Note: the PDK is modified. The flow below ran on IHP SG13G2 with a modified .lib file, in which the cells' delays, pin capacitances and power were randomly rescaled. The results are therefore not those of the original IHP SG13G2. The other PDK files (.lef, .gds, wire RC) are unchanged.

### src/rtl/blink_rate_decoder.sv
// Purpose: measure the half-period of a looped-back blink waveform and decode which of four rate settings produced it.
// Latency: blink_in change -> edge pulse on the 3rd sysclk edge; decoded outputs register one cycle after the edge pulse.
// Backpressure: none; a free-running observer with no handshake. Every edge is measured and no input is ever stalled.
//
// Ports:
//   sysclk       system clock, all state on the rising edge
//   rst_n        asynchronous active-low reset
//   blink_in     asynchronous blink waveform under observation
//   rate         decoded rate setting (0 fastest .. 3 slowest); keeps its last value when the decode is lost
//   rate_valid   rate holds a confirmed decode
//   rate_change  one-cycle pulse when rate_valid rises or rate takes a new value
//   stalled      no edge seen for STALL_CYCLES cycles
//   half_period  last raw measurement in sysclk cycles
module blink_rate_decoder #(
    parameter int BASE_HALF   = 1024,
    parameter int TOL_SHIFT   = 3,
    parameter int MATCH_COUNT = 2,
    parameter int CNT_W       = 16
) (
    input  logic             sysclk,
    input  logic             rst_n,
    input  logic             blink_in,
    output logic [1:0]       rate,
    output logic             rate_valid,
    output logic             rate_change,
    output logic             stalled,
    output logic [CNT_W-1:0] half_period
);

    // Four times the slowest nominal half-period: comfortably beyond any legal measurement.
    localparam int STALL_CYCLES = 32 * BASE_HALF;
    localparam int STRK_W       = $clog2(MATCH_COUNT + 1);

    localparam logic [CNT_W-1:0]  STALL_LAST  = CNT_W'(STALL_CYCLES - 1);
    localparam logic [STRK_W-1:0] STRK_TARGET = STRK_W'(MATCH_COUNT);

    typedef enum logic [1:0] {
        ST_FIRST   = 2'd0,
        ST_ACQUIRE = 2'd1,
        ST_TRACK   = 2'd2
    } state_t;

    state_t state, state_nxt;

    // ------------------------------------------------------------------
    // Input path: two-flop synchronizer plus a delay flop for edge detect.
    // ------------------------------------------------------------------
    logic sync_q1, sync_q2, dly_q;
    logic edge_det;

    always_ff @(posedge sysclk or negedge rst_n) begin
        if (!rst_n) begin
            sync_q1 <= 1'b0;
            sync_q2 <= 1'b0;
            dly_q   <= 1'b0;
        end else begin
            sync_q1 <= blink_in;
            sync_q2 <= sync_q1;
            dly_q   <= sync_q2;
        end
    end

    // Both polarities count: every transition ends one half-period.
    assign edge_det = sync_q2 ^ dly_q;

    // ------------------------------------------------------------------
    // Half-period counter. Cleared on the edge cycle, so at the next edge
    // cnt is one short of the true spacing; the measurement adds it back.
    // ------------------------------------------------------------------
    logic [CNT_W-1:0] cnt;

    always_ff @(posedge sysclk or negedge rst_n) begin
        if (!rst_n) begin
            cnt <= '0;
        end else if (edge_det) begin
            cnt <= '0;
        end else if (cnt != '1) begin
            cnt <= cnt + 1'b1;
        end
    end

    // One extra bit so a saturated counter cannot wrap the measurement.
    logic [CNT_W:0]   meas;
    logic [CNT_W-1:0] meas_sat;

    assign meas     = {1'b0, cnt} + (CNT_W + 1)'(1);
    assign meas_sat = meas[CNT_W] ? '1 : meas[CNT_W-1:0];

    // ------------------------------------------------------------------
    // Classification: window k is N_k +/- (N_k >> TOL_SHIFT).
    // ------------------------------------------------------------------
    logic [3:0] in_win;

    for (genvar k = 0; k < 4; k++) begin : g_cls
        localparam logic [CNT_W:0] NOM = (CNT_W + 1)'(BASE_HALF << k);
        localparam logic [CNT_W:0] TOL = NOM >> TOL_SHIFT;

        logic [CNT_W:0] diff;

        assign diff      = (meas >= NOM) ? (meas - NOM) : (NOM - meas);
        assign in_win[k] = (diff <= TOL);
    end

    logic       cls_hit;
    logic [1:0] cls;

    // Later assignments override earlier ones, so the lowest matching class wins.
    always_comb begin
        cls_hit = |in_win;
        cls     = 2'd0;
        if (in_win[3]) cls = 2'd3;
        if (in_win[2]) cls = 2'd2;
        if (in_win[1]) cls = 2'd1;
        if (in_win[0]) cls = 2'd0;
    end

    // ------------------------------------------------------------------
    // Event decode.
    // ------------------------------------------------------------------
    logic              stall_evt;
    logic              meas_evt;
    logic [STRK_W-1:0] streak, streak_nxt;
    logic [1:0]        prev_cls, prev_cls_nxt;
    logic              same_cls;
    logic [STRK_W-1:0] streak_inc;
    logic              promote;

    // An edge landing on the threshold cycle wins: no stall in that case.
    assign stall_evt = !edge_det && (cnt == STALL_LAST);

    // The first edge after reset or a stall only starts the counter.
    assign meas_evt = edge_det && (state != ST_FIRST);

    // A zero streak means "no previous class", even if prev_cls happens to match.
    assign same_cls   = cls_hit && (streak != '0) && (cls == prev_cls);
    assign streak_inc = same_cls ? (streak + 1'b1) : STRK_W'(1);
    assign promote    = cls_hit && (streak_inc >= STRK_TARGET);

    // ------------------------------------------------------------------
    // FSM: state register.
    // ------------------------------------------------------------------
    always_ff @(posedge sysclk or negedge rst_n) begin
        if (!rst_n) begin
            state <= ST_FIRST;
        end else begin
            state <= state_nxt;
        end
    end

    // ------------------------------------------------------------------
    // FSM: next-state logic.
    // ------------------------------------------------------------------
    always_comb begin
        state_nxt = state;
        case (state)
            ST_FIRST: begin
                if (edge_det) state_nxt = ST_ACQUIRE;
            end
            ST_ACQUIRE: begin
                if (stall_evt)                state_nxt = ST_FIRST;
                else if (meas_evt && promote) state_nxt = ST_TRACK;
            end
            ST_TRACK: begin
                if (stall_evt)                 state_nxt = ST_FIRST;
                else if (meas_evt && !cls_hit) state_nxt = ST_ACQUIRE;
            end
            default: state_nxt = ST_FIRST;
        endcase
    end

    // ------------------------------------------------------------------
    // FSM: output / datapath next values.
    // ------------------------------------------------------------------
    logic [1:0]       rate_nxt;
    logic             rate_valid_nxt;
    logic             rate_change_nxt;
    logic             stalled_nxt;
    logic [CNT_W-1:0] half_period_nxt;

    always_comb begin
        rate_nxt        = rate;
        rate_valid_nxt  = rate_valid;
        rate_change_nxt = 1'b0;
        stalled_nxt     = stalled;
        half_period_nxt = half_period;
        streak_nxt      = streak;
        prev_cls_nxt    = prev_cls;

        if (edge_det) begin
            stalled_nxt = 1'b0;
        end

        if (stall_evt) begin
            stalled_nxt    = 1'b1;
            rate_valid_nxt = 1'b0;
            streak_nxt     = '0;
        end

        if (meas_evt) begin
            // Unmatched measurements are still reported.
            half_period_nxt = meas_sat;

            if (!cls_hit) begin
                streak_nxt     = '0;
                rate_valid_nxt = 1'b0;
            end else if (state == ST_TRACK && cls == rate) begin
                // Confirms the current rate and breaks any competing streak.
                streak_nxt   = '0;
                prev_cls_nxt = rate;
            end else begin
                prev_cls_nxt = cls;
                if (promote) begin
                    // In ACQUIRE rate_valid is low, so this is always a rise;
                    // in TRACK cls differs from rate, so this is always a new value.
                    rate_nxt        = cls;
                    rate_valid_nxt  = 1'b1;
                    rate_change_nxt = 1'b1;
                    streak_nxt      = '0;
                end else begin
                    streak_nxt = streak_inc;
                end
            end
        end
    end

    always_ff @(posedge sysclk or negedge rst_n) begin
        if (!rst_n) begin
            rate        <= 2'd0;
            rate_valid  <= 1'b0;
            rate_change <= 1'b0;
            stalled     <= 1'b0;
            half_period <= '0;
            streak      <= '0;
            prev_cls    <= 2'd0;
        end else begin
            rate        <= rate_nxt;
            rate_valid  <= rate_valid_nxt;
            rate_change <= rate_change_nxt;
            stalled     <= stalled_nxt;
            half_period <= half_period_nxt;
            streak      <= streak_nxt;
            prev_cls    <= prev_cls_nxt;
        end
    end

endmodule

### config.mk
export PLATFORM = ihp-sg13g2
export DESIGN_NAME = blink_rate_decoder
export DESIGN_NICKNAME = d
export VERILOG_FILES = /design/src/rtl/blink_rate_decoder.sv
export SDC_FILE = /design/constraint.sdc
export NUM_CORES = 1
export LEC_CHECK = 0
export ABC_AREA = 1
export BUFFER_PORTS_ARGS = -buffer_cell sg13g2_buf_2
export CAP_MARGIN = 20
export CORE_MARGIN = 20
export CORE_UTILIZATION = 53
export DETAILED_ROUTE_END_ITERATION = 8
export GPL_TIMING_DRIVEN = 0
export HOLD_SLACK_MARGIN = 0.06
export LIB_FILES = /design/modified/sg13g2_stdcell_typ_1p20V_25C.lib
export PLACE_DENSITY = 0.78
export SETUP_SLACK_MARGIN = 0.4
export SYNTH_ARGS = -nofsm -noshare
export SYNTH_HDL_FRONTEND = slang
export SYNTH_SLANG_ARGS = --single-unit
### constraint.sdc
create_clock -name sysclk -period 3.5 [get_ports sysclk]
set_input_delay 0.7 -clock sysclk [delete_from_list [all_inputs] [get_ports sysclk]]
set_output_delay 0.7 -clock sysclk [all_outputs]
set_load 0.1 [all_outputs]
### ihp-sg13g2_excerpts/config.mk
# From ihp-sg13g2/config.mk (excerpt)
# The design's config.mk overrides what is set with ?=.
export DONT_USE_CELLS += \
sg13g2_lgcp_1 \
sg13g2_sighold \
sg13g2_slgcp_1 \
sg13g2_dfrbp_2
export IO_PLACER_V ?= Metal2
export IO_PLACER_H ?= Metal3
export CORE_MARGIN ?= 17.5
export PLACE_DENSITY ?= 0.65
export MIN_ROUTING_LAYER    ?= Metal2
export MAX_ROUTING_LAYER    ?= Metal5
### ihp-sg13g2_excerpts/tech.lef
# From ihp-sg13g2/lef/sg13g2_tech.lef (excerpt)
LAYER Metal2
  TYPE ROUTING ;
  DIRECTION VERTICAL ;
  PITCH 0.48 ;
  WIDTH 0.20 ;
END Metal2
LAYER Metal3
  TYPE ROUTING ;
  DIRECTION HORIZONTAL ;
  PITCH 0.42 ;
  WIDTH 0.20 ;
END Metal3
LAYER Metal4
  TYPE ROUTING ;
  DIRECTION VERTICAL ;
  PITCH 0.48 ;
  WIDTH 0.20 ;
END Metal4
LAYER Metal5
  TYPE ROUTING ;
  DIRECTION HORIZONTAL ;
  PITCH 0.42 ;
  WIDTH 0.20 ;
END Metal5
# From ihp-sg13g2/lef/sg13g2_stdcell.lef (excerpt)
SITE CoreSite
  CLASS CORE ;
  SIZE 0.48 BY 3.78 ;
END CoreSite
### ihp-sg13g2_excerpts/setRC.tcl
# From ihp-sg13g2/setRC.tcl (excerpt)
# kohm/um and pF/um, for estimates until the routed wires are extracted.
set_layer_rc -layer Metal2 -resistance 2.53519E-03 -capacitance 1.69121E-04
set_layer_rc -layer Metal3 -resistance 1.54329E-03 -capacitance 1.82832E-04
set_layer_rc -layer Metal4 -resistance 6.31424E-04 -capacitance 1.66454E-04
set_layer_rc -layer Metal5 -resistance 6.84051E-04 -capacitance 8.57431E-05
set_wire_rc -signal -resistance 2.07259E-03 -capacitance 1.73072E-04
set_wire_rc -clock -resistance 2.48603E-03 -capacitance 1.44812E-04
### ihp-sg13g2_excerpts/modified/cells.lib
/* modified .lib: these are not the original PDK's values */
/* An excerpt, not the whole library; the values are the modified ones that the flow read. Cells:
   for some kinds of gate, the type with the most instances after synthesis of run 1. It also covers
   part of the worst setup path after layout of run 1. Some of that path's arcs have their delay
   table, with only the index points near the path's slews and loads. The other tables are samples,
   cut to their first index points. Other cells, attributes and tables are omitted. */
/* /design/modified/sg13g2_stdcell_typ_1p20V_25C.lib (modified) */
library (sg13g2_stdcell_typ_1p20V_25C) {
  delay_model : table_lookup;
  capacitive_load_unit (1,pf);
  leakage_power_unit : "1pW";
  time_unit : "1ns";
  voltage_unit : "1V";
  input_threshold_pct_fall : 50;
  input_threshold_pct_rise : 50;
  nom_voltage : 1.2;
  output_threshold_pct_fall : 50;
  output_threshold_pct_rise : 50;
  slew_lower_threshold_pct_fall : 20;
  slew_lower_threshold_pct_rise : 20;
  slew_upper_threshold_pct_fall : 80;
  slew_upper_threshold_pct_rise : 80;
  power_lut_template (POWER_7x7ds1) {
    variable_1 : input_transition_time;
    variable_2 : total_output_net_capacitance;
  }
  lu_table_template (TIMING_DELAY_7x7ds1) {
    variable_1 : input_net_transition;
    variable_2 : total_output_net_capacitance;
  }
  power_lut_template (passive_POWER_7x1ds1) {
    variable_1 : input_transition_time;
  }
  cell (sg13g2_a21oi_1) {
    area : 9.072;
    cell_leakage_power : 151.11;
    pin (Y) {
      direction : "output";
      function : "!((A1*A2)+B1)";
      timing () {
        related_pin : "A1";
        timing_sense : negative_unate;
        timing_type : combinational;
        cell_rise (TIMING_DELAY_7x7ds1) {
          index_1 ("0.0186, 0.0966, 0.174");
          index_2 ("0.001, 0.0234, 0.039");
          values ( \
            "0.0745872, 0.284138, 0.42729", \
            "0.11551, 0.335748, 0.479574", \
            "0.137911, 0.379139, 0.524795" \
          );
        }
      }
    }
    pin (A1) {
      direction : "input";
      capacitance : 0.00370712;
    }
    pin (A2) {
      direction : "input";
      capacitance : 0.00375087;
    }
    pin (B1) {
      direction : "input";
      capacitance : 0.0035403;
    }
  }
  cell (sg13g2_buf_1) {
    area : 7.2576;
    cell_leakage_power : 123.555;
    pin (X) {
      direction : "output";
      function : "A";
    }
    pin (A) {
      direction : "input";
      capacitance : 0.00287451;
    }
  }
  cell (sg13g2_buf_2) {
    area : 9.072;
    pin (X) {
      direction : "output";
      function : "A";
      timing () {
        related_pin : "A";
        timing_sense : positive_unate;
        timing_type : combinational;
        cell_fall (TIMING_DELAY_7x7ds1) {
          index_1 ("0.0186, 0.0966, 0.174");
          index_2 ("0.001, 0.0468");
          values ( \
            "0.0592163, 0.118891", \
            "0.0944088, 0.155345", \
            "0.117547, 0.18033" \
          );
        }
      }
    }
    pin (A) {
      direction : "input";
      capacitance : 0.00332646;
    }
  }
  cell (sg13g2_dfrbpq_1) {
    area : 48.9888;
    cell_leakage_power : 638.145;
    pin (Q) {
      direction : "output";
      function : "IQ";
    }
    pin (CLK) {
      direction : "input";
      capacitance : 0.0025758;
      internal_power () {
        rise_power (passive_POWER_7x1ds1) {
          index_1 ("0.0186, 0.0966");
          values ( \
            "0.0132562, 0.0127926" \
          );
        }
      }
    }
    pin (D) {
      direction : "input";
      capacitance : 0.00132025;
    }
    pin (RESET_B) {
      direction : "input";
      capacitance : 0.00473059;
    }
    ff (IQ,IQN) {
      clear : "RESET_B'";
      clocked_on : "CLK";
      next_state : "D";
    }
  }
  cell (sg13g2_dfrbpq_2) {
    area : 50.8032;
    pin (Q) {
      direction : "output";
      function : "IQ";
      timing () {
        related_pin : "CLK";
        timing_sense : non_unate;
        timing_type : rising_edge;
        cell_rise (TIMING_DELAY_7x7ds1) {
          index_1 ("0.0186, 0.0966");
          index_2 ("0.001, 0.0468");
          values ( \
            "0.257918, 0.368437", \
            "0.315743, 0.426249" \
          );
        }
      }
    }
    pin (CLK) {
      direction : "input";
      capacitance : 0.00258453;
    }
    pin (D) {
      direction : "input";
      capacitance : 0.00132365;
    }
    pin (RESET_B) {
      direction : "input";
      capacitance : 0.00477157;
    }
    ff (IQ,IQN) {
      clear : "RESET_B'";
      clocked_on : "CLK";
      next_state : "D";
    }
  }
  cell (sg13g2_inv_1) {
    area : 5.4432;
    cell_leakage_power : 93.2447;
    pin (Y) {
      direction : "output";
      function : "!(A)";
      timing () {
        related_pin : "A";
        timing_sense : negative_unate;
        timing_type : combinational;
        cell_rise (TIMING_DELAY_7x7ds1) {
          index_1 ("0.0186, 0.0966");
          index_2 ("0.001, 0.0234, 0.039");
          values ( \
            "0.0215929, 0.0891417, 0.134544", \
            "0.0418251, 0.133748, 0.180959" \
          );
        }
      }
    }
    pin (A) {
      direction : "input";
      capacitance : 0.00346961;
    }
  }
  cell (sg13g2_mux2_1) {
    area : 18.144;
    cell_leakage_power : 224.168;
    pin (X) {
      direction : "output";
      function : "(!S*A0)+(S*A1)";
      timing () {
        related_pin : "A0";
        timing_sense : positive_unate;
        timing_type : combinational;
        cell_rise (TIMING_DELAY_7x7ds1) {
          index_1 ("0.0186, 0.0966, 0.174");
          index_2 ("0.001, 0.0234");
          values ( \
            "0.0948702, 0.179673", \
            "0.137516, 0.222718", \
            "0.166536, 0.252811" \
          );
        }
      }
    }
    pin (A0) {
      direction : "input";
      capacitance : 0.00239127;
    }
    pin (A1) {
      direction : "input";
      capacitance : 0.00248076;
    }
    pin (S) {
      direction : "input";
      capacitance : 0.00434327;
    }
  }
  cell (sg13g2_nand2_1) {
    area : 7.2576;
    cell_leakage_power : 89.3702;
    pin (Y) {
      direction : "output";
      function : "!(A*B)";
      internal_power () {
        related_pin : "B";
        rise_power (POWER_7x7ds1) {
          index_1 ("0.0186, 0.0966, 0.174");
          index_2 ("0.001, 0.0234, 0.039");
          values ( \
            "0.00199488, 0.00214576, 0.00212052", \
            "0.00183887, 0.00200654, 0.00201186", \
            "0.00195784, 0.00194348, 0.00198143" \
          );
        }
      }
    }
    pin (A) {
      direction : "input";
      capacitance : 0.00328996;
    }
    pin (B) {
      direction : "input";
      capacitance : 0.00339506;
    }
  }
  cell (sg13g2_nand3_1) {
    area : 9.072;
    pin (Y) {
      direction : "output";
      function : "!(A*B*C)";
      timing () {
        related_pin : "C";
        timing_sense : negative_unate;
        timing_type : combinational;
        cell_fall (TIMING_DELAY_7x7ds1) {
          index_1 ("0.0186, 0.0966");
          index_2 ("0.001, 0.0234");
          values ( \
            "0.0691528, 0.232941", \
            "0.1003, 0.270753" \
          );
        }
      }
    }
    pin (A) {
      direction : "input";
      capacitance : 0.00328294;
    }
    pin (B) {
      direction : "input";
      capacitance : 0.00343082;
    }
    pin (C) {
      direction : "input";
      capacitance : 0.00339625;
    }
  }
  cell (sg13g2_nor2_1) {
    area : 7.2576;
    cell_leakage_power : 57.2172;
    pin (Y) {
      direction : "output";
      function : "!(A+B)";
      internal_power () {
        related_pin : "B";
        rise_power (POWER_7x7ds1) {
          index_1 ("0.0186, 0.0966");
          index_2 ("0.001, 0.0234");
          values ( \
            "0.00210409, 0.00249764", \
            "0.00202551, 0.00225905" \
          );
        }
      }
    }
    pin (A) {
      direction : "input";
      capacitance : 0.00304068;
    }
    pin (B) {
      direction : "input";
      capacitance : 0.00291906;
    }
  }
  cell (sg13g2_nor2_2) {
    area : 10.8864;
    pin (Y) {
      direction : "output";
      function : "!(A+B)";
      timing () {
        related_pin : "B";
        timing_sense : negative_unate;
        timing_type : combinational;
        cell_rise (TIMING_DELAY_7x7ds1) {
          index_1 ("0.0186, 0.0966");
          index_2 ("0.001, 0.0234, 0.039");
          values ( \
            "0.0385155, 0.123153, 0.179769", \
            "0.0639653, 0.16522, 0.223107" \
          );
        }
      }
    }
    pin (A) {
      direction : "input";
      capacitance : 0.00580332;
    }
    pin (B) {
      direction : "input";
      capacitance : 0.00560432;
    }
  }
  cell (sg13g2_nor3_2) {
    area : 16.3296;
    pin (Y) {
      direction : "output";
      function : "!(A+B+C)";
      timing () {
        related_pin : "C";
        timing_sense : negative_unate;
        timing_type : combinational;
        cell_rise (TIMING_DELAY_7x7ds1) {
          index_1 ("0.0186, 0.0966");
          index_2 ("0.001, 0.0468, 0.078");
          values ( \
            "0.0574094, 0.314372, 0.484541", \
            "0.086214, 0.35072, 0.521778" \
          );
        }
      }
    }
    pin (A) {
      direction : "input";
      capacitance : 0.00575969;
    }
    pin (B) {
      direction : "input";
      capacitance : 0.0057518;
    }
    pin (C) {
      direction : "input";
      capacitance : 0.00557185;
    }
  }
  cell (sg13g2_o21ai_1) {
    area : 9.072;
    cell_leakage_power : 87.3816;
    pin (Y) {
      direction : "output";
      function : "!((A1+A2)*B1)";
      timing () {
        related_pin : "A1";
        timing_sense : negative_unate;
        timing_type : combinational;
        cell_rise (TIMING_DELAY_7x7ds1) {
          index_1 ("0.0186, 0.0966");
          index_2 ("0.001, 0.0234, 0.039");
          values ( \
            "0.106946, 0.357803, 0.529574", \
            "0.152557, 0.409651, 0.581875" \
          );
        }
      }
    }
    pin (A1) {
      direction : "input";
      capacitance : 0.00343898;
    }
    pin (A2) {
      direction : "input";
      capacitance : 0.00340741;
    }
    pin (B1) {
      direction : "input";
      capacitance : 0.00327382;
    }
  }
  cell (sg13g2_or3_1) {
    area : 12.7008;
    cell_leakage_power : 153.623;
    pin (X) {
      direction : "output";
      function : "(A+B+C)";
      timing () {
        related_pin : "A";
        timing_sense : positive_unate;
        timing_type : combinational;
        cell_rise (TIMING_DELAY_7x7ds1) {
          index_1 ("0.0186, 0.0966, 0.174");
          index_2 ("0.001, 0.0234");
          values ( \
            "0.0716576, 0.146739", \
            "0.117041, 0.192559", \
            "0.147895, 0.224626" \
          );
        }
      }
    }
    pin (A) {
      direction : "input";
      capacitance : 0.00329467;
    }
    pin (B) {
      direction : "input";
      capacitance : 0.00321009;
    }
    pin (C) {
      direction : "input";
      capacitance : 0.00305191;
    }
  }
  cell (sg13g2_xnor2_1) {
    area : 14.5152;
    cell_leakage_power : 239.563;
    pin (Y) {
      direction : "output";
      function : "!(A^B)";
      timing () {
        related_pin : "A";
        timing_sense : non_unate;
        timing_type : combinational;
        cell_rise (TIMING_DELAY_7x7ds1) {
          index_1 ("0.0186, 0.0966");
          index_2 ("0.001, 0.0234");
          values ( \
            "0.0946492, 0.324362", \
            "0.142572, 0.380334" \
          );
        }
      }
    }
    pin (A) {
      direction : "input";
      capacitance : 0.00680237;
    }
    pin (B) {
      direction : "input";
      capacitance : 0.00615686;
    }
  }
}
Results with the modified .lib:
# After elaboration in Yosys (flattened, before gate mapping)

Cells that the tools add are included.

Register bits: 46
Input bits: 3
Output and inout port bits: 21
Word-level logic and storage cells: 98

Add/subtract/negate cells: 11
Order comparisons: 9
Equality and inequality tests: 9
Mux-type cells: 35
Bitwise operators: 2
Reductions and logical operators: 20

Operators by type and width:

| operator                                                                              | count |
|---|---|
| 17-bit two-way mux                                                                    | 4 |
| 16-bit two-way mux                                                                    | 3 |
| 2-bit two-way mux                                                                     | 16 |
| 16-bit by 1-bit adder with 17-bit output, second input constant                       | 1 |
| 17-bit by 11-bit greater-or-equal comparator with 1-bit output, second input constant | 1 |
| 17-bit by 12-bit greater-or-equal comparator with 1-bit output, second input constant | 1 |
| 17-bit by 13-bit greater-or-equal comparator with 1-bit output, second input constant | 1 |
| 17-bit by 14-bit greater-or-equal comparator with 1-bit output, second input constant | 1 |
| 17-bit by 10-bit <= comparator with 1-bit output, second input constant               | 1 |
| 17-bit by 11-bit <= comparator with 1-bit output, second input constant               | 1 |
| 17-bit by 8-bit <= comparator with 1-bit output, second input constant                | 1 |
| 17-bit by 9-bit <= comparator with 1-bit output, second input constant                | 1 |
| 11-bit by 17-bit subtractor with 17-bit output, first input constant                  | 1 |
| 12-bit by 17-bit subtractor with 17-bit output, first input constant                  | 1 |
| 13-bit by 17-bit subtractor with 17-bit output, first input constant                  | 1 |
| 14-bit by 17-bit subtractor with 17-bit output, first input constant                  | 1 |
| 17-bit by 11-bit subtractor with 17-bit output, second input constant                 | 1 |
| 17-bit by 12-bit subtractor with 17-bit output, second input constant                 | 1 |
| 17-bit by 13-bit subtractor with 17-bit output, second input constant                 | 1 |
| 17-bit by 14-bit subtractor with 17-bit output, second input constant                 | 1 |
| 16-bit by 1-bit adder with 16-bit output, second input constant                       | 1 |
| 16-bit by 15-bit equality test with 1-bit output, second input constant               | 1 |
| 16-bit != test, second input constant                                                 | 1 |
| 1-bit two-way mux                                                                     | 11 |
| 18 further kinds                                                                      | 32 |

# Logic depth before layout (Yosys ltp)

Gate-level depths: netlist of run 1.

Depth after elaboration: 17
Gate-level depth with buffers: 22
Depth with buffers taken out: 22

# Least setup slack after synthesis of run 1

OpenSTA, ideal clock, no wires.

Path kind: reg2reg
From: reg cnt[0]
To: reg rate[1]
Library setup time: 0.238 ns
Arrival time: 3.031 ns
Required time: 3.262 ns
Setup slack: 0.231 ns
Cell stages (with the launch flop): 19
Buffers on the path: 0
Cells stage by stage: dfrbpq_1 > nand3_1 > nor3_2 > nand4_1 > nor3_2 > nand3_1 > nor2_2 > nor2_1 > nor2_2 > nand2_2 > nand3_1 > nand2_1 > nand2_2 > nand2_2 > nor2_2 > nand2b_1 > nand2_1 > nand4_1 > o21ai_1

Word-level cells in the longest chain between the ends: 14
Elaborated cells between the ends (all ways): 36

RTL lines:

| element                                                                      | line | text |
|---|---|---|
| start, declared                                                              | 70   | `logic [CNT_W-1:0] cnt;` |
| start signal, assigned                                                       | 78   | `cnt <= cnt + 1'b1;` |
| 16-bit by 1-bit adder with 17-bit output (*)                                 | 86   | `assign meas = {1'b0, cnt} + (CNT_W + 1)'(1);` |
| 14-bit by 17-bit subtractor with 17-bit output, or another cell as far along | 100  | `assign diff = (meas >= NOM) ? (meas - NOM) : (NOM - meas);` |
| 17-bit two-way mux                                                           | 100  |  |
| 17-bit by 11-bit <= comparator with 1-bit output                             | 101  | `assign in_win[k] = (diff <= TOL);` |
| 2-bit two-way mux                                                            | 111  | `if (in_win[3]) cls = 2'd3;` |
| 2-bit two-way mux                                                            | 112  | `if (in_win[2]) cls = 2'd2;` |
| 2-bit two-way mux                                                            | 113  | `if (in_win[1]) cls = 2'd1;` |
| 2-bit two-way mux                                                            | 114  | `if (in_win[0]) cls = 2'd0;` |
| 2-bit equality test                                                          | 135  | `assign same_cls = cls_hit && (streak != '0) && (cls == prev_cls);` |
| 1-bit logical AND                                                            | 135  |  |
| 2-bit two-way mux                                                            | 136  | `assign streak_inc = same_cls ? (streak + 1'b1) : STRK_W'(1);` |
| 2-bit greater-or-equal comparator                                            | 137  | `assign promote = cls_hit && (streak_inc >= STRK_TARGET);` |
| 1-bit logical AND                                                            | 137  |  |
| 4-bit AND reduction (no line)                                                | --   |  |
| end signal, assigned                                                         | 236  | `rate <= rate_nxt;` |
| end, declared                                                                | 23   | `output logic [1:0] rate,` |

Mark *: on every way between the ends. The rest lies on a longest branch, timed or not.
A chain may end at the register's enable or synchronous reset.

# Final worst setup path of run 1

From: reg cnt[1]
To: reg state[1]

Word-level cells in the longest chain between the ends: 16
Elaborated cells between the ends (all ways): 43

RTL lines:

| element                                                                      | line | text |
|---|---|---|
| 16-bit by 1-bit adder with 17-bit output                                     | 86   |  |
| 14-bit by 17-bit subtractor with 17-bit output, or another cell as far along | 100  |  |
| 17-bit two-way mux                                                           | 100  |  |
| 17-bit by 11-bit <= comparator with 1-bit output                             | 101  |  |
| 2-bit two-way mux                                                            | 111  |  |
| 2-bit two-way mux                                                            | 112  |  |
| 2-bit two-way mux                                                            | 113  |  |
| 2-bit two-way mux                                                            | 114  |  |
| 2-bit equality test                                                          | 135  |  |
| 1-bit logical AND                                                            | 135  |  |
| 2-bit two-way mux                                                            | 136  |  |
| 2-bit greater-or-equal comparator                                            | 137  |  |
| 1-bit logical AND                                                            | 137  |  |
| 1-bit logical AND                                                            | 161  | `else if (meas_evt && promote) state_nxt = ST_TRACK;` |
| 3-bit != test (no line)                                                      | --   |  |
| 3-bit AND reduction (no line)                                                | --   |  |
| end signal, assigned                                                         | 146  | `state <= state_nxt;` |
| end, declared                                                                | 43   | `state_t state, state_nxt;` |

Parallel ways exist; a longest one is shown, timed or not.

# The excerpt's cells in the synthesized netlist of run 1

Cells by type:

| cell type        | count | area (um2) |
|---|---|---|
| nor2_1           | 59    | 428.2 |
| nand2_1          | 49    | 355.6 |
| dfrbpq_1         | 45    | 2204.5 |
| inv_1            | 27    | 147.0 |
| a21oi_1          | 22    | 199.6 |
| nand3_1          | 15    | 136.1 |
| nor2_2           | 7     | 76.2 |
| o21ai_1          | 4     | 36.3 |
| buf_1            | 4     | 29.0 |
| mux2_1           | 3     | 54.4 |
| nor3_2           | 3     | 49.0 |
| xnor2_1          | 2     | 29.0 |
| or3_1            | 1     | 12.7 |
| other types (11) | 48    | 493.5 |
| all cells        | 289   | 4251.1 |

# Slew, load and delay along the final worst setup path of run 1

Extracted parasitics: loads include the wires, and delays are computed at the effective capacitance, not at the whole load.

Path kind: reg2reg
Clock arrival at the launching flip-flop: 0.2249 ns

Arc by arc:

| cell type      | pins     | edges        | wire delay to the input (ns) | slew at the input (ns) | load capacitance (pF) | cell delay (ns) |
|---|---|---|---|---|---|---|
| dfrbpq_2       | CLK -> Q | rise -> rise | 0.0000                       | 0.0398                 | 0.0156                | 0.3089 |
| nand3_1        | C -> Y   | rise -> fall | 0.0001                       | 0.0689                 | 0.0062                | 0.1279 |
| buf_2          | A -> X   | fall -> fall | 0.0001                       | 0.0943                 | 0.0185                | 0.1164 |
| nor3_2         | C -> Y   | fall -> rise | 0.0006                       | 0.0406                 | 0.0115                | 0.1248 |
| buf_1          | A -> X   | rise -> rise | 0.0001                       | 0.1314                 | 0.0058                | 0.1033 |
| buf_1          | A -> X   | rise -> rise | 0.0001                       | 0.0355                 | 0.0058                | 0.0687 |
| buf_1          | A -> X   | rise -> rise | 0.0001                       | 0.0321                 | 0.0049                | 0.0649 |
| buf_1          | A -> X   | rise -> rise | 0.0001                       | 0.0289                 | 0.0086                | 0.0739 |
| buf_1          | A -> X   | rise -> rise | 0.0002                       | 0.0423                 | 0.0081                | 0.0781 |
| buf_1          | A -> X   | rise -> rise | 0.0001                       | 0.0408                 | 0.0064                | 0.0728 |
| buf_1          | A -> X   | rise -> rise | 0.0000                       | 0.0347                 | 0.0039                | 0.0630 |
| buf_1          | A -> X   | rise -> rise | 0.0000                       | 0.0252                 | 0.0069                | 0.0676 |
| [8 not listed] | --       | --           | --                           | --                     | --                    | -- |
| nand2b_1       | B -> Y   | fall -> rise | 0.0001                       | 0.0336                 | 0.0128                | 0.0806 |
| nand2_1        | B -> Y   | rise -> fall | 0.0002                       | 0.0795                 | 0.0057                | 0.0916 |
| nor2_1         | B -> Y   | fall -> rise | 0.0001                       | 0.0652                 | 0.0034                | 0.0792 |
| nor2_1         | A -> Y   | rise -> fall | 0.0000                       | 0.0687                 | 0.0039                | 0.0625 |
| nand2_1        | A -> Y   | fall -> rise | 0.0000                       | 0.0438                 | 0.0070                | 0.0586 |
| nor3_2         | A -> Y   | rise -> fall | 0.0001                       | 0.0640                 | 0.0171                | 0.0825 |
| nor2b_2        | A -> Y   | fall -> rise | 0.0002                       | 0.0594                 | 0.0127                | 0.0969 |
| nand3_1        | B -> Y   | rise -> fall | 0.0001                       | 0.0909                 | 0.0067                | 0.1376 |
| buf_2          | A -> X   | fall -> fall | 0.0001                       | 0.1005                 | 0.0171                | 0.1170 |
| nor2_2         | B -> Y   | fall -> rise | 0.0002                       | 0.0389                 | 0.0104                | 0.0822 |
| nand3_1        | B -> Y   | rise -> fall | 0.0001                       | 0.0867                 | 0.0041                | 0.1158 |
| nand2_1        | A -> Y   | fall -> rise | 0.0000                       | 0.0868                 | 0.0040                | 0.0633 |

Arrival time: 3.2802 ns
Required time: 3.5463 ns
Setup slack: 0.2661 ns

Results with the modified .lib:
==> results.py, run 1 <==
metrics = {
    "synthesis": {
        "ys_seq_area_share_pct": 51.9,
        "synth_cells": 289,
        "synth_top_flop_cell": "dfrbpq_1",
        "synth.largest_area_cell": "dfrbpq_1",
        "avgSynthCellArea_um2": 14.7,
        "yosysWarnings": 1,
        "yosysUniqueCellTypes": 24,
        "yosys_register_bits": 45,
        "synth_nets": 292,
        "synth_area_mm2": 0.00425,
        "yosysTopAreaCellShare_pct": 51.9,
        "yosys-top-cells-area": "dfrbpq_1, nor2_1, nand2_1, a21oi_1, inv_1",
    },
    "global_routing": {
        "grt_pass1_vias": 2119,
        "grt-ovfl-total": 0,
        "antenna_found_initial": 0,
        "grt_usage_pct": 6.95,
        "grt_pass1_wl_um": 12700,
        "grt_start_max_net_pins": 9,
    },
    "detailed_routing": {
        "via_per_inst": 5.80,
        "drt-initial-drc-count": 123,
        "antenna_left": 0,
        "drc": 0,
        "routedWlPerCell_um": 21.7,
        "vias": 2229,
        "postRouteWirelength_um": 8330,
        "drtPass1Iterations": 4,
    },
    "place": {
        "place_hpwl_um": 5650,
        "numPortBuffers": 23,
        "gp_congestion": 0.482,
    },
    "floorplan": {
        "die_area_mm2": 0.0168,
        "rows": 22,
        "dieHeight_um": 130,
        "start_util_pct": 57.3,
        "core_mm2": 0.00742,
        "ios": 24,
        "well_tap_count": 0,
        "die_w_um": 130,
    },
    "clocking": {
        "cts_root_buf": "buf_4",
        "clk_pin_slew_ns": 0.05,
        "cts_sinks": 45,
        "postCtsHoldBufs": 0,
        "cts.path.max_buffers": 2,
        "cts_tree": "done",
        "cts_made_buffers": 9,
        "clock_latency_ns": 0.23,
        "h-tree-depth": 3,
    },
    "setup_path": {
        "r2r-end": "state[1]",
        "worst-path-max-fanout": 4,
        "start_kind": "flop",
        "critPathSlowestCell": "dfrbpq_2",
        "cp.required_ns": 3.55,
        "arrival_ns": 3.28,
        "reg2regPathDepth": 31,
        "r2r_start": "cnt[1]",
        "reg2reg_slack_ns": 0.27,
        "crit_top_cell": "buf_1",
        "cpPeakStageDelay_ns": 0.31,
        "critPathKind": "reg2reg",
        "endpoint_kind": "flop",
    },
    "status": {
        "status": "finished, final reports clean",
    },
    "timing": {
        "skew_ns": 0.00876,
        "fmax_ghz": 0.309,
        "period_minus_slack_ns": 3.23,
        "slew_headroom_pct": 85.6,
        "tightest_slew_ns": 0.362,
        "setup_viol": 0,
        "tns_ns": 0,
        "drv_fanout": 0,
        "hold_violations": 0,
        "slew_violations": 0,
        "rsz0062_at_grt": "yes",
        "post-route-period-util_pct": 92.4,
    },
    "final_layout": {
        "final_layout_size_suffix_gt1_share_pct": 20.1,
        "diodes": 0,
        "final_nets": 386,
        "layout-area-overhead-vs-synth_pct": 20.8,
    },
    "hold_path": {
        "min_from": "sync_q1",
        "min_path_cells": 0,
        "hold_end": "sync_q2",
        "hold_path.class": "reg2reg",
    },
    "power": {
        "total_power_w": 0.00136,
        "ir_worst_vdd_uv": 2460,
        "cellLeakagePower_nw": 202,
        "powerDensity_mw_per_mm2": 266,
    },
    "flow_run": {
        "maxCapViolCount": 0,
    },
}
worst max-delay path by stage:
stage | startpoint | to | slack, ns
final | cnt[1] | state[1] | 0.27
after global routing | cnt[1] | state[1] | -0.04
after CTS | cnt[2] | streak[0] | 0.40
after detailed placement | cnt[0] | rate[1] | -0.58
after global placement | cnt[0] | rate[1] | -0.46
after floorplan | cnt[0] | rate[1] | 0.28
stage by stage:
| step | setup slack, ns | util [%] | hold WS (ns) | instances | cell area, um^2 |
|---|---|---|---|---|---|
| floorplan | 0.283 | - | 0.286 | 289 | 4250 |
| global placement | -0.459 | 60.1 | 0.289 | 312 | 4460 |
| detailed placement | -0.580 | 61.4 | 0.290 | 325 | 4560 |
| CTS | 0.402 | 66.1 | 0.307 | 359 | 4910 |
| global route | -0.0442 | 69.2 | 0.312 | 384 | 5140 |
| finish | 0.266 | 69.2 | 0.306 | 384 | 5140 |
logic make-up after synthesis:
| logic type | count (synthesis) | share of synthesized area (%) |
|---|---|---|
| buf+inv | 32 | 4.48 |
| xor+xnor | 3 | 1.02 |
| simple gates | 176 | 34.6 |
| mux | 3 | 1.28 |
| compound gates | 30 | 6.74 |
| flops | 45 | 51.9 |
placed cells by master (no fill, tap or decap), types with 10 or more instances in the layout:
| master | n |
|---|---|
| buf_1 | 60 |
| nor2_1 | 53 |
| dfrbpq_1 | 43 |
| nand2_1 | 42 |
| buf_2 | 30 |
| inv_1 | 27 |
| a21oi_1 | 22 |
| nand3_1 | 15 |
| nor2_2 | 13 |
| nand2_2 | 13 |
| nand2b_1 | 10 |
| buf_4 | 10 |
what timing repair did:
item,CTS,global route
setup buffers,22,25
endpoints found under the setup margin,20,9
resized for setup,7,12
pin swaps,11,16
hold endpoints to repair,0,0
critical path: cells and delay by family, from the launching register on:
kind,cells,cell delay (ns)
flops,1,0.31
simple gates,14,1.35
buf+inv,17,1.37
metal layers:
layer / track usage, % / vias to the layer above / wire, um
Metal1: - / 1147 / -
Metal2: 18.4 / 984 / 4320
Metal3: 10.4 / 96 / 3340
Metal4: 0 / 2 / 626
Metal5: 0 / - / 36
synthesized netlist by cell type, types with 6 or more instances:
cell and number:
nand2_1 49, nand4_1 7, dfrbpq_1 45, nor2_1 59, nor3_1 9, a21oi_1 22, nor2_2 7, nand2_2 6
inv_1 27, nor2b_1 7, nand3_1 15, nand2b_1 10
flip-flops by register name, summed over array words and instances (netlist names), 2 cells and up:
signal	cells
half_period	16
state	2
rate	2
prev_cls	2
cnt	16
report_power, final:
part / internal (W) / switching (W) / total [W]
Combinational: 0.0000488 / 0.000159 / 0.000208
Sequential: 0.000890 / 0.0000144 / 0.000905
Clock: 0.000142 / 0.000109 / 0.000252
Total: 0.00108 / 0.000283 / 0.00136
layout make-up:
class	instances	area [um^2]
multi-input cells	212	1930
repair buffers	83	657
flip-flops and latches	45	2210
fillers	355	2290
clock buffers	12	152
plain buffers	5	43.5
inverters	27	147
Note: power is estimated with default switching activity, not from simulation.
==> run 2, diff against run 1 <==
--- a/config.mk
+++ b/config.mk
@@ -6,16 +6,18 @@
 export NUM_CORES = 1
 export LEC_CHECK = 0
 export ABC_AREA = 1
+export ABC_CLOCK_PERIOD_IN_PS = 4000
 export BUFFER_PORTS_ARGS = -buffer_cell sg13g2_buf_2
 export CAP_MARGIN = 20
 export CORE_MARGIN = 20
-export CORE_UTILIZATION = 53
+export CORE_UTILIZATION = 55
 export DETAILED_ROUTE_END_ITERATION = 8
 export GPL_TIMING_DRIVEN = 0
 export HOLD_SLACK_MARGIN = 0.06
 export LIB_FILES = /design/modified/sg13g2_stdcell_typ_1p20V_25C.lib
-export PLACE_DENSITY = 0.78
+export PLACE_DENSITY = 0.77
 export SETUP_SLACK_MARGIN = 0.4
+export SLEW_MARGIN = 30
 export SYNTH_ARGS = -nofsm -noshare
 export SYNTH_HDL_FRONTEND = slang
 export SYNTH_SLANG_ARGS = --single-unit
==> constraint.sdc (replaced) <==
create_clock -name sysclk -period 4 [get_ports sysclk]
set_input_delay 0.8 -clock sysclk [delete_from_list [all_inputs] [get_ports sysclk]]
set_output_delay 0.8 -clock sysclk [all_outputs]
set_load 0.1 [all_outputs]
Results with the modified .lib:
==> run 2 against run 1 <==
  * Register-to-register slack better by 0.26 ns
  * Count of clock-buffer cells in the layout stayed put
  * Final cell count is 8.6% lower
  * First-iteration DRC count is 37% lower
  * Hold slack worse by 0.0015 ns
  * Maximum frequency is 6.8% lower
  * Flip-flop and latch count stayed put
  * Die area is 2.5% lower
  * Worst setup slack better by 0.26 ns
  * Wire length is 11% lower
==> results.py, run 2 (synthesized netlist as in run 1, its figures left out) <==
metrics = {
    "timing": {
        "tns_ns": 0,
        "period_minus_slack_ns": 3.47,
        "slew_violations": 0,
        "post-route-period-util_pct": 86.8,
        "rsz0062_at_grt": "no",
        "fmax_ghz": 0.288,
        "setup_viol": 0,
        "drv_fanout": 0,
        "tightest_slew_ns": 0.395,
        "skew_ns": 0.00507,
        "hold_violations": 0,
        "slew_headroom_pct": 84.3,
    },
    "detailed_routing": {
        "drtPass1Iterations": 4,
        "vias": 1977,
        "wl_metal2_um": 4040,
        "postRouteWirelength_um": 7410,
        "drc": 0,
        "antenna_left": 0,
        "drt-initial-drc-count": 78,
        "routedWlPerCell_um": 21.1,
        "route.metal4.wl_um": 173,
        "via_per_inst": 5.63,
        "route.metal3.wl_um": 3190,
    },
    "setup_path": {
        "start_kind": "flop",
        "cpPeakStageDelay_ns": 0.34,
        "crit_top_cell": "nand3_1",
        "critPathSlowestCell": "dfrbpq_2",
        "path_buf_inv": 3,
        "endpoint_kind": "flop",
        "reg2reg_slack_ns": 0.53,
        "crit_family": "simple AND/OR/NAND/NOR gates",
        "crit_path_end": "state[1]",
        "cp.required_ns": 4.05,
        "worst-path-max-fanout": 5,
        "critPathKind": "reg2reg",
        "r2r_start": "cnt[0]",
        "r2r-end": "state[1]",
        "cp.depth": 23,
        "reg2regPathDepth": 23,
        "startpoint": "cnt[0]",
        "arrival_ns": 3.52,
        "path_cells": "nand3_1 > buf_2 > nor3_2 > nand4_1 > buf_2 > nor3_2 > buf_2 > nand3_1 > nor2_2 > nor2_1 > nor2_2 > nand2_2 > nand3_1 > nand2_1 > nand2_2 > nand2_2 > nor2_2 > nand2b_1 > nand2_1 > nand3_1 > nor2_1 > nand3_1 > nand2_1",
    },
    "clocking": {
        "cts_made_buffers": 9,
        "cts_root_buf": "buf_4",
        "clk_pin_slew_ns": 0.04,
        "postCtsHoldBufs": 0,
        "cts_sinks": 45,
        "clock_latency_ns": 0.23,
        "cts.path.max_buffers": 2,
        "cts_tree": "done",
        "h-tree-depth": 3,
    },
    "final_layout": {
        "final_nets": 353,
        "final_common_cell": "nor2_1",
        "layout-area-overhead-vs-synth_pct": 13.5,
        "diodes": 0,
        "reg_top3": "cnt: 16 flops, half_period: 16 flops",
        "n_fill_cell": 388,
        "final_layout_size_suffix_gt1_share_pct": 16.8,
        "layout_common_cells": "nor2_1, nand2_1, dfrbpq_1",
    },
    "power": {
        "cellLeakagePower_nw": 206,
        "ir_worst_vdd_uv": 2520,
        "powerDensity_mw_per_mm2": 246,
        "total_power_w": 0.00119,
    },
    "floorplan": {
        "ios": 24,
        "die_area_mm2": 0.0164,
        "rows": 22,
        "die_w_um": 128,
        "well_tap_count": 0,
        "core_mm2": 0.00726,
        "start_util_pct": 58.5,
        "dieHeight_um": 128,
    },
    "global_routing": {
        "grt_pass1_wl_um": 11800,
        "grt_usage_pct": 6.50,
        "grt_start_max_net_pins": 9,
        "antenna_found_initial": 0,
        "grt-ovfl-total": 0,
        "grt_pass1_vias": 1968,
    },
    "place": {
        "gp_congestion": 0.479,
        "place_hpwl_um": 5630,
        "numPortBuffers": 23,
    },
    "flow_run": {
        "maxCapViolCount": 0,
    },
    "hold_path": {
        "min_from": "sync_q1",
        "hold_path.class": "reg2reg",
    },
    "status": {
        "status": "finished, final reports clean",
    },
}
==> run 2: cell count changes in the layout (fill, tap and decap cells not counted), sizes merged <==
cell,before,now
buf,100,67
==> run 2: worst min-delay path by stage <==
stage | end | slack, ns | cells past startpoint
5_1_grt | sync_q2 | 0.31 | 0
2_1_floorplan | sync_q2 | 0.29 | 0
3_3_place_gp | sync_q2 | 0.29 | 0
6_report | sync_q2 | 0.30 | 0
4_1_cts | sync_q2 | 0.31 | 0
3_5_place_dp | sync_q2 | 0.29 | 0
==> run 2: report_power, final <==
part           total [W]  internal (W)  switching [W]
clock           0.000218      0.000124      0.0000931
sequential      0.000791      0.000779      0.0000126
combinational   0.000177     0.0000406       0.000136
==> run 2: area by class of cell <==
class	instances	area, um^2	share of cell area (%)
Timing Repair Buffer	50	415	8.61
Buffer	5	43.5	0.903
Sequential cell	45	2210	45.7
Multi-Input combinational cell	212	1860	38.5
Clock buffer	12	152	3.16
Inverter	27	147	3.05
==> run 2: timing repair <==
action / CTS / global route
setup buffers: 7 / 8
pin swaps: 3 / 5
resized for setup: 0 / 2
setup endpoints to repair: 9 / 9
==> run 2: through the flow <==
step           hold slack, ns  utilization, %  cells  worst slack, ns  area (um^2)
5_1_grt                 0.313            66.4    351            0.265         4820
4_1_cts                 0.306            65.5    343            0.453         4760
2_1_floorplan           0.286               -    289            0.731         4250
3_5_place_dp            0.288            62.6    324          -0.0775         4550
3_3_place_gp            0.289            61.4    312        -0.000132         4460
6_report                0.305            66.4    351            0.529         4820
==> run 2: layer usage <==
layer / up-vias / global-route usage [%] / part of all wire (%)
Metal2: 862 / 16.6 / 55
Metal1: 1081 / - / -
Metal3: 34 / 10.2 / 43
Metal4: 0 / 0 / 2.3
Metal5: - / 0 / 0
==> run 3, diff against run 2 <==
--- a/config.mk
+++ b/config.mk
@@ -5,7 +5,6 @@
 export SDC_FILE = /design/constraint.sdc
 export NUM_CORES = 1
 export LEC_CHECK = 0
-export ABC_AREA = 1
 export ABC_CLOCK_PERIOD_IN_PS = 4000
 export BUFFER_PORTS_ARGS = -buffer_cell sg13g2_buf_2
 export CAP_MARGIN = 20
Results with the modified .lib:
==> run 3 against run 2 <==
  * Non-clock buffer count up 4
  * Sequential share of layout area down 0.98 points
  * Utilization is 0.30 points higher
  * Via count rose by 5.6%
  * Flip-flop and latch count unchanged
  * Final cell count down 10%
  * Combinational power is 57% lower
  * Area after synthesis increased by 3.5%
  * Count of clock-buffer cells in the layout stayed put
  * Clock skew rose by 0.0011 ns
  * First-iteration DRC count is 96% higher
  * Critical path type unchanged
==> results.py, run 3 <==
metrics = {
    "detailed_routing": {
        "drtPass1Iterations": 4,
        "routedWlPerCell_um": 26.2,
        "drc": 0,
        "antenna_left": 0,
        "via_per_inst": 6.61,
        "postRouteWirelength_um": 8270,
        "drt-initial-drc-count": 153,
        "vias": 2088,
    },
    "synthesis": {
        "ys_seq_area_share_pct": 50.1,
        "yosysTopAreaCellShare_pct": 50.1,
        "yosys-top-cells-area": "dfrbpq_1, mux2_1, nand2_1, a21oi_1, o21ai_1",
        "synthSimpleGateAreaFrac_pct": 22.6,
        "synth_area_mm2": 0.00440,
        "avgSynthCellArea_um2": 17.0,
        "yosys.cell_count.top_type": "dfrbpq_1",
        "synth.area.mux_share_pct": 6.64,
        "yosys_register_bits": 45,
        "synth_compound_area_share_pct": 13.3,
        "synth_comb_area_leader": "simple AND/OR/NAND/NOR gates",
        "synth_xor_area_share_pct": 3.96,
        "synth.largest_area_cell": "dfrbpq_1",
        "yosysWarnings": 1,
        "synth_commonest_cells": "dfrbpq_1, nand2_1, a21oi_1, o21ai_1, nor2_1",
        "synth_cells": 258,
        "synth_nets": 261,
        "synth_top_flop_cell": "dfrbpq_1",
        "yosysUniqueCellTypes": 34,
    },
    "flow_run": {
        "maxCapViolCount": 0,
    },
    "global_routing": {
        "grt_pass1_wl_um": 13200,
        "grt_usage_pct": 7.12,
        "grt-ovfl-total": 0,
        "grt_pass1_vias": 2120,
        "grt_start_max_net_pins": 9,
        "antenna_found_initial": 0,
    },
    "floorplan": {
        "rows": 22,
        "die_w_um": 129,
        "start_util_pct": 59.6,
        "well_tap_count": 0,
        "core_mm2": 0.00738,
        "dieHeight_um": 129,
        "die_area_mm2": 0.0168,
        "ios": 24,
    },
    "clocking": {
        "cts_sinks": 45,
        "clock_latency_ns": 0.23,
        "clk_pin_slew_ns": 0.04,
        "cts_tree": "done",
        "post_cts_resized": 0,
        "cts.path.max_buffers": 2,
        "cts_made_buffers": 9,
        "cts_root_buf": "buf_4",
        "h-tree-depth": 3,
    },
    "final_layout": {
        "reg_top3": "cnt: 16 flops, half_period: 16 flops",
        "final_nets": 318,
        "layout_common_cells": "dfrbpq_1, buf_1, nand2_1",
        "final_layout_size_suffix_gt1_share_pct": 14.2,
        "final_area_mm2": 0.00493,
        "final_common_cell": "dfrbpq_1",
        "final_core_util_pct": 66.7,
        "diodes": 0,
        "final_cells": 316,
        "layout-area-overhead-vs-synth_pct": 12.0,
    },
    "timing": {
        "post-route-period-util_pct": 84.4,
        "period_minus_slack_ns": 3.38,
        "setup_viol": 0,
        "skew_ns": 0.00615,
        "slew_violations": 0,
        "tns_ns": 0,
        "fmax_ghz": 0.296,
        "rsz0062_at_grt": "no",
        "hold_violations": 0,
        "slew_headroom_pct": 81.3,
        "drv_fanout": 0,
        "tightest_slew_ns": 0.469,
    },
    "setup_path": {
        "worst-path-max-fanout": 8,
        "cp.required_ns": 3.96,
        "critPathKind": "reg2reg",
        "start_kind": "flop",
        "arrival_ns": 3.34,
        "endpoint_kind": "flop",
    },
    "power": {
        "powerDensity_mw_per_mm2": 214,
        "swShare_pct": 15.1,
        "clockPowerShare_pct": 21.1,
        "ir_worst_vdd_uv": 2120,
        "intPower_w": 0.000894,
        "total_power_w": 0.00105,
        "seqPwrFrac_pct": 71.6,
        "comb_power_share_pct": 7.2,
        "cellLeakagePower_nw": 207,
        "p_sw_w": 0.000159,
    },
    "place": {
        "numPortBuffers": 23,
        "dpl_cell_area_mm2": 0.00476,
        "place_inst": 302,
        "gp_congestion": 0.490,
        "place_hpwl_um": 6420,
    },
    "status": {
        "status": "finished, final reports clean",
    },
    "hold_path": {
        "hold_path.class": "reg2reg",
    },
}
-- run 3: cell count changes after synthesis, sizes merged, moves of 6 or more --
| cell | change |
|---|---|
| nor2 | -47 |
| nand2 | -26 |
| inv | -21 |
| o21ai | +16 |
| mux2 | +13 |
| buf | +8 |
| and2 | +7 |
| a22oi | +6 |
| nand2b | -6 |
| nand3 | -6 |
| xnor2 | +6 |
-- run 3: final timing paths --
| path | from | end | slack (ns) | depth (start not counted) |
|---|---|---|---|---|
| setup / recovery | cnt[0] | rate_valid | 0.62 | 10 |
| hold / removal | sync_q1 | sync_q2 | 0.31 | 0 |
| setup reg to reg | cnt[0] | rate_valid | 0.62 | 10 |
| hold reg to reg | sync_q1 | sync_q2 | 0.31 | 0 |
| max in group asynchronous | rst_n | half_period[4] | 2.49 | 4 |
| min in group asynchronous | rst_n | half_period[13] | 0.96 | 2 |
-- run 3: kinds of logic (layout without fill, tap and decap cells) --
family          count (synthesis)  after routing
xor+xnor                       12             12
simple gates                  108            108
flops                          45             45
mux                            16             16
buf+inv                        19             77
compound gates                 58             58
-- run 3: repair_timing --
item	in CTS	in global routing
setup endpoints to repair	0	5
hold buffers	0	0
setup buffers	0	2
-- run 3: stage by stage --
stage | hold slack (ns) | setup slack (ns)
floorplan | 0.286 | 1.18
global placement | 0.289 | 0.724
detailed placement | 0.289 | 0.518
CTS | 0.306 | 0.460
global route | 0.319 | 0.481
finish | 0.307 | 0.624
-- run 3: layout make-up --
cell class	count	area, um^2
plain buffers	13	116
clock buffers	12	152
repair buffers	46	376
inverters	6	32.7
flip-flops and latches	45	2200
fillers	379	2460
multi-input cells	194	2040
-- run 3: power groups by stage --
stage | combinational, W | sequential [W] | clock, W
floorplan | 0.0000235 | 0.000789 | 0
global placement | 0.0000710 | 0.000763 | 0
detailed placement | 0.0000769 | 0.000763 | 0
CTS | 0.0000768 | 0.000754 | 0.000226
global route | 0.0000808 | 0.000754 | 0.000244
finish | 0.0000760 | 0.000754 | 0.000223
-- run 3: worst max-delay path, stage by stage, from the launching register on --
cell and delay, ns:
dfrbpq_1 0.41, and4_1 0.31, buf_4 0.11, buf_1 0.15
nand3_1 0.35, mux2_1 0.26, o21ai_1 0.29, a22oi_1 0.43
or3_1 0.25, a21o_1 0.25, a221oi_1 0.28
-- run 3: layer usage --
| metal | routed length (um) | part of all wire (%) | vias to the layer above | GRT usage [%] |
|---|---|---|---|---|
| Metal1 | - | - | 1063 | - |
| Metal2 | 4230 | 51 | 960 | 18.2 |
| Metal3 | 3640 | 44 | 65 | 11.1 |
| Metal4 | 397 | 4.8 | 0 | 0 |
| Metal5 | 0 | 0 | - | 0 |
